**config.mk**
```make
export PLATFORM = ihp-sg13g2
export DESIGN_NAME = ztex_host_if_mc
export DESIGN_NICKNAME = d
export VERILOG_FILES = /design/src/rtl/ztex_host_if_pkg.sv /design/src/rtl/host_strobe_sync.sv /design/src/rtl/sync_fifo.sv /design/src/rtl/ztex_host_if_mc.sv
export SDC_FILE = /design/constraint.sdc
export NUM_CORES = 2
export LEC_CHECK = 0
export BUFFER_PORTS_ARGS = -buffer_cell sg13g2_buf_2
export CORE_ASPECT_RATIO = 1.2
export CORE_MARGIN = 20
export CORE_UTILIZATION = 35
export DETAILED_ROUTE_END_ITERATION = 16
export HOLD_SLACK_MARGIN = 0.02
export PLACE_DENSITY_LB_ADDON = 0.05
export SLEW_MARGIN = 20
export SYNTH_ARGS = -nofsm -noshare
export SYNTH_HDL_FRONTEND = slang
export SYNTH_SLANG_ARGS = --single-unit
```
**constraint.sdc**
```tcl
create_clock -name clk -period 3.3 [get_ports clk]
set_clock_uncertainty 0.2 [all_clocks]
set_input_delay 0.66 -clock clk [delete_from_list [all_inputs] [get_ports clk]]
set_output_delay 0.66 -clock clk [all_outputs]
set_load 0.005 [all_outputs]
```
**src/rtl/ztex_host_if_pkg.sv**
```systemverilog
// Shared types and helpers for the multi-core EZ-USB host interface.
// No logic of its own; snapshot size depends on HOST_IF_CRC_EN.
// Holds the snapshot layout, the CRC-8 step and the round-robin pick.
package ztex_host_if_pkg;

    localparam int ST_OVF    = 7;
    localparam int ST_NEMPTY = 6;
    localparam int ST_FILL_W = 6;

    localparam int SNAP_BASE_BYTES = 9;
`ifdef HOST_IF_CRC_EN
    localparam int SNAP_BYTES = 10;
`else
    localparam int SNAP_BYTES = 9;
`endif

    localparam logic [7:0] CRC_POLY = 8'h07;
    localparam int         RR_MAX   = 32;

    typedef enum logic [1:0] {
        S_IDLE,
        S_LOAD,
        S_HOLD,
        S_SHIFT
    } snap_state_t;

    // First requester at or after ptr (wrapping at n), or -1 when nothing is pending.
    function automatic int rr_grant(input logic [RR_MAX-1:0] req, input int n, input int ptr);
        int idx;
        rr_grant = -1;
        for (int k = 0; k < RR_MAX; k++) begin
            if (k < n) begin
                idx = ptr + k;
                if (idx >= n) idx = idx - n;
                if (rr_grant < 0 && req[idx[4:0]]) rr_grant = idx;
            end
        end
    endfunction

    function automatic logic [7:0] crc8_update(input logic [7:0] crc, input logic [7:0] data);
        logic [7:0] c;
        c = crc ^ data;
        for (int i = 0; i < 8; i++) begin
            c = c[7] ? ((c << 1) ^ CRC_POLY) : (c << 1);
        end
        return c;
    endfunction

endpackage

```
**src/rtl/host_strobe_sync.sv**
```systemverilog
// Synchronises an asynchronous host strobe and flags each filtered level change.
// Latency: two clk cycles from strobe edge to tgl; no backpressure (host-paced).
// Chain is seeded with the live level on the first clk after reset release.
module host_strobe_sync #(
    parameter int FILT = 3
) (
    input  logic clk,
    input  logic reset,
    input  logic strobe,
    output logic lvl,
    output logic tgl
);

    logic          in_q;
    logic          seeded;
    logic [FILT:0] chain;

    always_ff @(posedge clk or negedge reset) begin
        if (!reset) begin
            in_q   <= 1'b0;
            chain  <= '0;
            seeded <= 1'b0;
        end else if (!seeded) begin
            in_q   <= strobe;
            chain  <= {(FILT+1){strobe}};
            seeded <= 1'b1;
        end else begin
            in_q  <= strobe;
            chain <= {chain[FILT-1:0], in_q};
        end
    end

    assign lvl = chain[0];
    // Newest sample must differ from FILT older samples that all agree.
    assign tgl = (chain[0] != chain[1]) && ((&chain[FILT:1]) || !(|chain[FILT:1]));

endmodule

```
**src/rtl/sync_fifo.sv**
```systemverilog
// Generic single-clock FIFO with head peek and fill count; DEPTH power of two.
// Latency: pushed data visible at head one cycle later.
// Backpressure: push while full and pop while empty are ignored; caller watches full/empty.
module sync_fifo #(
    parameter int W     = 32,
    parameter int DEPTH = 16
) (
    input  logic                     clk,
    input  logic                     reset,
    input  logic                     push_vld,
    input  logic [W-1:0]             push_dat,
    input  logic                     pop_vld,
    output logic [W-1:0]             head_dat,
    output logic                     empty,
    output logic                     full,
    output logic [$clog2(DEPTH):0]   count
);

    localparam int AW = $clog2(DEPTH);

    logic [W-1:0]  mem [DEPTH];
    logic [AW-1:0] wr_ptr;
    logic [AW-1:0] rd_ptr;
    logic          do_push;
    logic          do_pop;

    assign empty   = (count == '0);
    assign full    = count[AW];
    assign do_push = push_vld && !full;
    assign do_pop  = pop_vld && !empty;
    assign head_dat = mem[rd_ptr];

    always_ff @(posedge clk) begin
        if (do_push) mem[wr_ptr] <= push_dat;
    end

    always_ff @(posedge clk or negedge reset) begin
        if (!reset) begin
            wr_ptr <= '0;
            rd_ptr <= '0;
            count  <= '0;
        end else begin
            if (do_push) wr_ptr <= wr_ptr + 1'b1;
            if (do_pop)  rd_ptr <= rd_ptr + 1'b1;
            case ({do_push, do_pop})
                2'b10:   count <= count + 1'b1;
                2'b01:   count <= count - 1'b1;
                default: count <= count;
            endcase
        end
    end

endmodule

```
**src/rtl/ztex_host_if_mc.sv**
```systemverilog
// Byte-serial EZ-USB host interface: work-frame deserialiser plus golden-nonce FIFO snapshot reader.
// Latency: work_data two cycles after the last rd toggle is seen; write one cycle after outbuf.
// No backpressure to host (strobe paced); full FIFO drops and flags overflow. HOST_IF_CRC_EN appends CRC-8.
module ztex_host_if_mc
    import ztex_host_if_pkg::*;
#(
    parameter int IN_BYTES     = 84,
    parameter int NUM_CORES    = 4,
    parameter int FIFO_DEPTH   = 16,
    parameter int FILT         = 3,
    parameter int IDLE_TIMEOUT = 4096,
    parameter int LOAD_HOLD    = 5
) (
    input  logic                      clk,
    input  logic                      reset,
    input  logic                      rd_clk,
    input  logic [7:0]                read,
    input  logic                      wr_clk,
    input  logic                      wr_start,
    output logic [7:0]                write,
    output logic [8*IN_BYTES-1:0]     work_data,
    output logic                      new_work,
    input  logic [NUM_CORES-1:0]      core_match,
    input  logic [32*NUM_CORES-1:0]   core_nonce,
    input  logic [31:0]               cur_nonce
);

    localparam int IW = 8*IN_BYTES;
    localparam int BW = $clog2(IN_BYTES);
    localparam int TW = $clog2(IDLE_TIMEOUT+1);
    localparam int HW = (LOAD_HOLD > 1) ? $clog2(LOAD_HOLD) : 1;
    localparam int CW = (NUM_CORES > 1) ? $clog2(NUM_CORES) : 1;
    localparam int AW = $clog2(FIFO_DEPTH);
    localparam int SW = 8*SNAP_BYTES;

    localparam logic [BW-1:0] LAST_BYTE = BW'(IN_BYTES-1);
    localparam logic [TW-1:0] IDLE_MAX  = TW'(IDLE_TIMEOUT);
    localparam logic [HW-1:0] HOLD_LAST = HW'(LOAD_HOLD-1);
    localparam logic [CW-1:0] LAST_CORE = CW'(NUM_CORES-1);

    // ---------------- host strobe synchronisers ----------------
    logic rd_lvl, rd_tgl, wr_lvl, wr_tgl, ws_lvl, ws_tgl;
    logic ws_prev, start_act;
    logic sync_unused;

    host_strobe_sync #(.FILT(FILT)) u_rd_sync (
        .clk(clk), .reset(reset), .strobe(rd_clk), .lvl(rd_lvl), .tgl(rd_tgl)
    );
    host_strobe_sync #(.FILT(FILT)) u_wr_sync (
        .clk(clk), .reset(reset), .strobe(wr_clk), .lvl(wr_lvl), .tgl(wr_tgl)
    );
    host_strobe_sync #(.FILT(FILT)) u_ws_sync (
        .clk(clk), .reset(reset), .strobe(wr_start), .lvl(ws_lvl), .tgl(ws_tgl)
    );

    assign sync_unused = rd_lvl ^ wr_lvl ^ ws_tgl;
    assign start_act   = ws_lvl && ws_prev;

    // ---------------- input frame path ----------------
    logic [7:0]    read_q, read_d;
    logic [IW-1:0] shreg;
    logic [BW-1:0] byte_cnt;
    logic [TW-1:0] idle_cnt;
    logic          frame_done;

    always_ff @(posedge clk or negedge reset) begin
        if (!reset) begin
            read_q     <= '0;
            read_d     <= '0;
            shreg      <= '0;
            byte_cnt   <= '0;
            idle_cnt   <= '0;
            frame_done <= 1'b0;
            work_data  <= '0;
            new_work   <= 1'b0;
            ws_prev    <= 1'b0;
        end else begin
            // read_d lines up with the strobe sample that raises rd_tgl
            read_q     <= read;
            read_d     <= read_q;
            ws_prev    <= ws_lvl;
            new_work   <= frame_done;
            frame_done <= 1'b0;
            if (frame_done) work_data <= shreg;
            if (rd_tgl) begin
                shreg    <= {read_d, shreg[IW-1:8]};
                idle_cnt <= '0;
                if (byte_cnt == LAST_BYTE) begin
                    byte_cnt   <= '0;
                    frame_done <= 1'b1;
                end else begin
                    byte_cnt <= byte_cnt + 1'b1;
                end
            end else if (idle_cnt == IDLE_MAX) begin
                byte_cnt <= '0;
            end else begin
                idle_cnt <= idle_cnt + 1'b1;
            end
        end
    end

    // ---------------- golden nonce collection ----------------
    logic [NUM_CORES-1:0] pend_vld;
    logic [31:0]          pend_nonce [NUM_CORES];
    logic [CW-1:0]        rr_ptr;
    logic [CW-1:0]        gidx;
    logic [RR_MAX-1:0]    req_ext;
    logic [NUM_CORES-1:0] drain_vec;
    logic                 push_vld;
    logic [31:0]          push_dat;
    logic                 pop_vld;
    logic                 ovf, ovf_set;
    logic [31:0]          fifo_head;
    logic                 fifo_empty, fifo_full;
    logic [AW:0]          fifo_count;
    int                   gnt;

    always_comb begin
        req_ext = '0;
        req_ext[NUM_CORES-1:0] = pend_vld;
        gnt      = rr_grant(req_ext, NUM_CORES, int'(rr_ptr));
        push_vld = (gnt >= 0);
        gidx     = gnt[CW-1:0];
        push_dat = pend_nonce[gidx];
        for (int i = 0; i < NUM_CORES; i++) begin
            drain_vec[i] = push_vld && (gidx == CW'(i));
        end
        // Overwriting a pending nonce that is not leaving this cycle loses it
        ovf_set = (|(core_match & pend_vld & ~drain_vec)) || (push_vld && fifo_full);
    end

    always_ff @(posedge clk or negedge reset) begin
        if (!reset) begin
            pend_vld <= '0;
            for (int i = 0; i < NUM_CORES; i++) pend_nonce[i] <= '0;
            rr_ptr <= '0;
            ovf    <= 1'b0;
        end else begin
            for (int i = 0; i < NUM_CORES; i++) begin
                if (core_match[i]) begin
                    pend_vld[i]   <= 1'b1;
                    pend_nonce[i] <= core_nonce[32*i +: 32];
                end else if (drain_vec[i]) begin
                    pend_vld[i] <= 1'b0;
                end
            end
            if (push_vld) rr_ptr <= (gidx == LAST_CORE) ? '0 : gidx + 1'b1;
            if (ovf_set)      ovf <= 1'b1;
            else if (pop_vld) ovf <= 1'b0;
        end
    end

    sync_fifo #(.W(32), .DEPTH(FIFO_DEPTH)) u_fifo (
        .clk(clk), .reset(reset),
        .push_vld(push_vld), .push_dat(push_dat),
        .pop_vld(pop_vld), .head_dat(fifo_head),
        .empty(fifo_empty), .full(fifo_full), .count(fifo_count)
    );

    // ---------------- snapshot build ----------------
    logic [7:0]   status;
    logic [31:0]  head;
    logic [31:0]  cnt32;
    logic [8*SNAP_BASE_BYTES-1:0] snap_base;
    logic [SW-1:0] snap;
`ifdef HOST_IF_CRC_EN
    logic [7:0]   crc;
`endif

    always_comb begin
        cnt32  = 32'(fifo_count);
        status = '0;
        status[ST_OVF]    = ovf;
        status[ST_NEMPTY] = !fifo_empty;
        status[ST_FILL_W-1:0] = (cnt32 > 32'd63) ? 6'd63 : cnt32[5:0];
        head      = fifo_empty ? 32'h0 : fifo_head;
        snap_base = {head, cur_nonce, status};
`ifdef HOST_IF_CRC_EN
        crc = 8'h00;
        for (int b = 0; b < SNAP_BASE_BYTES; b++) begin
            crc = crc8_update(crc, snap_base[8*b +: 8]);
        end
        snap = {crc, snap_base};
`else
        snap = snap_base;
`endif
    end

    // ---------------- snapshot read FSM ----------------
    snap_state_t   state;
    logic [HW-1:0] hold_cnt;
    logic [SW-1:0] outbuf;
    logic          hold_last;

    assign hold_last = (hold_cnt == HOLD_LAST);
    assign pop_vld   = (state == S_HOLD) && !start_act && hold_last && !fifo_empty;

    always_ff @(posedge clk or negedge reset) begin
        if (!reset) begin
            state    <= S_IDLE;
            hold_cnt <= '0;
            outbuf   <= '0;
            write    <= '0;
        end else begin
            write <= outbuf[7:0];
            if (start_act) begin
                state  <= S_LOAD;
                outbuf <= snap;
            end else begin
                case (state)
                    S_LOAD: begin
                        state    <= S_HOLD;
                        hold_cnt <= '0;
                    end
                    S_HOLD: begin
                        outbuf <= snap;
                        if (hold_last) state    <= S_SHIFT;
                        else           hold_cnt <= hold_cnt + 1'b1;
                    end
                    S_SHIFT: begin
                        if (wr_tgl) outbuf <= {8'h00, outbuf[SW-1:8]};
                    end
                    default: state <= S_IDLE;
                endcase
            end
        end
    end

endmodule
```
==> summary.md <==
| Metric | Value |
|---|---|
| Final min period | 2.48 ns |
| RD Place Congestion | 0.502 |
| CP startpoint kind | flip-flop |
| Hold EP | write[3] |
| YS warnings | 1 |
| Io pins | 858 |
| Crit-path cells | buf_1, nor4_2, nor3_2, nand4_1, buf_8, buf_2, buf_2, nor2_1, a22oi_1 |
| Slowest library cell on the worst path | nand4_1 |
| Vias in the first global route | 60300 |
| CP Buf/Inv Count | 4 |
| H-tree depth | 6 |
| Wire length per cell | 42.0 microns |
| #FFs+latches synth | 2141 |
| Clock tree buffer depth | 4 |
| HPWL after DPL | 298000 microns |
| Crit share post-route | 0.752 |
| Tapcells | 0 |
| Clk slew on worst S/H paths | 0.03 ns |
| Share of post-route cells with drive strength above 1 | 0.156 |
| Flop2flop setup slack | 0.82 ns |
| Die height | 793 microns |
| Via count | 55400 |
| RR Endpoint | u_fifo.mem[14][12] |
| CP Max Fanout | 8 |
| CTS Buf Count | 341 |
| Hold WS | 0.0205 ns |
| Area occupied by multi-input gates | 47900 sq um |
| Distinct cells, synth | 39 |
| Final ANT Viol Nets | 0 |
| Nets | 9174 |
| Most frequent CP cell | buf_2 |
| Final Hold Viols | 0 |
| WL final | 380000 microns |
| CTS Root Cell | buf_16 |
| Slowest stage delay, CP | 0.72 ns |
| Synth Cell Area | 165000 sq um |
| Yosys top cell area share | 0.634 |
| Final Setup Violations | 0 |
| Drt first pass iters | 5 |
| Num Clock Sinks | 2141 |
| RSZ-0062 raised after global routing | false |
| Leak pwr | 18600 nW |
| Reg2Reg Depth | 9 |
| Hold Crit Class | flip-flop to flip-flop |
| Max-fanout violation count | 0 |
| Slew Limit Headroom | 0.653 |
| Post-CTS setup buffers | 0 |
| Syn avg cell area | 24.8 sq um |
| Worst Path Arrival | 2.58 ns |
| Residual DRC count | 0 |
| Core area | 470000 sq um |
| CTS tree | done |
| Status | completed |
| Post-synth top area cell | dfrbpq_1 |
| Top_reg_cell synth | dfrbpq_1 |
| Die X | 668 microns |
| Initial drt markers | 2186 |
| Family with the most delay on the worst path | simple AND/OR/NAND/NOR gates |
| Cells after Synth | 6663 |
| Antenna violations before repair | 29 |
| Worst-Margin Slew | 0.870 ns |
| All-layer global routing usage | 0.0891 |
| CP Capture Type | flip-flop |
| Via/cell ratio | 6.12 |
| Clock Latency Late Sink | 0.44 ns |
| FP Rows | 198 |
| Fin. max-slew vios | 0 |
| Total power per unit cell area | 392 nW/um^2 |
| Final Util | 0.418 |
| Part of the Yosys area used for sequential elements | 0.634 |
| Req. time, crit path | 3.40 ns |
| Maxcap violations | 0 |
| Synth area leaders | dfrbpq_1 (63%), mux2_1 (16%), a22oi_1 (3.6%), mux4_1 (2.9%), nor2_1 (2.4%) |
| Area Overhead vs Synth | 18.5% |
| Hold path cells | 0 |
| Crit path from | pend_vld[2] |
| Worst setup path category | flip-flop to flip-flop |
| Worst reg2reg startpoint | pend_vld[2] |
| Initial core utilization | 0.352 |
| Die ar. | 529000 sq um |
| Filler instances | 27000 |
| Tot Pwr | 76.9 mW |
| GRT overflow | 0 |
| Max Fclk | 403 MHz |
| Maximum VDD drop | 5410 uV |
| Min-Delay Startpoint | outbuf[3] |
| # port buffers | 857 |
| Pin count of the biggest net entering global routing | 9 |
| Wire length of the first global-routing pass | 534000 microns |
| Sequential cell area | 105000 sq um |
| Setup tns final | 0 ns |
worst register-to-register path, stage by stage (launching register included):
cell and delay, ns:
dfrbpq_1 0.18, buf_1 0.17, nor4_2 0.15, nor3_2 0.19, nand4_1 0.72, buf_8 0.27
buf_2 0.15, buf_2 0.17, nor2_1 0.09, a22oi_1 0.07
power breakdown:
group | internal (mW) | switching [mW]
Clock | 17.3 | 8.40
Sequential | 40.4 | 1.47
Combinational | 4.11 | 5.12
Total | 61.9 | 15.0
routing by layer:
metal,vias to the layer above,GRT usage,routed length [microns]
Metal1,29200,-,-
Metal2,25700,0.207,198000
Metal3,427,0.154,179000
Metal4,53,0.000474,3070
Metal5,-,0,316
placed cells by master, fill, tap and decap left out, types with 12 or more instances in the layout:
cell type,n
mux2_1,1496
o21ai_1,147
nor2_1,546
mux4_1,128
inv_1,615
nand2_1,155
and2_1,15
xnor2_1,14
nand4_1,13
a22oi_1,552
nand3_1,24
nor2b_1,12
buf_1,911
a21oi_1,54
dfrbpq_1,2141
a221oi_1,51
buf_8,22
dlygate4sd3_1,138
or2_1,20
xor2_1,12
buf_16,394
a21o_1,17
nor3_1,41
buf_2,968
tiehi,513
registers in the layout, indices dropped and copies added (netlist names), 8 cells and up:
register / cells
read_d: 8
outbuf: 72
pend_nonce: 128
idle_cnt: 13
write: 8
read_q: 8
u_fifo.mem: 512
shreg: 672
work_data: 672
worst max path at each step:
stage / endpoint / slack (ns) / cells after the start
3_5_place_dp: u_fifo.mem[14][12] / 0.73 / 9
3_3_place_gp: u_fifo.mem[14][4] / 0.78 / 9
4_1_cts: u_fifo.mem[14][12] / 0.72 / 9
5_1_grt: u_fifo.mem[14][12] / 0.58 / 9
2_1_floorplan: pend_nonce[100] / 1.77 / 3
6_report: u_fifo.mem[14][12] / 0.82 / 9
cells by family after synthesis:
group                  share of synthesized area
XOR/XNOR                                 0.00228
multiplexers                               0.194
AND/OR/NAND/NOR                           0.0406
AO/OA/AOI/OAI                             0.0531
other                                  0.0000439
flip-flops                                 0.634
buffers and inverters                     0.0762
repair_timing:
item                                   in CTS  in global routing
endpoints found under the hold margin     138                  0
hold buffers                              138                  0
gates resized for setup                     0                  0
final cells by class:
type	count	area share
Sequential cell	2141	0.535
Multi-Input combinational cell	3335	0.244
Timing Repair Buffer	2049	0.0935
Clock buffer	394	0.0910
Tie cell	513	0.0190
Inverter	616	0.0171
Antenna cell	1	0.0000278
synth_stat cells (all sizes together), types with 2 or more instances:
cell / count
and4: 4
buf: 570
and3: 2
a221oi: 51
nand3b: 2
nor2: 549
or4: 2
a21o: 17
o21ai: 147
a22oi: 552
inv: 616
nand2: 156
mux4: 128
and2: 15
dfrbpq: 2141
nor2b: 14
or2: 20
nor4: 6
nor3: 45
nand3: 24
xnor2: 14
xor2: 12
nand2b: 10
nand4: 13
a21oi: 55
mux2: 1496
through the flow:
stage | instance area (sq um) | worst slack (ns) | cells
detailed placement | 176000 | 0.734 | 8516
global placement | 176000 | 0.779 | 8515
CTS | 196000 | 0.720 | 9048
global route | 196000 | 0.581 | 9048
floorplan | 169000 | 1.77 | 7175
finish | 196000 | 0.818 | 9049
Power figures use the tool's default switching activity.
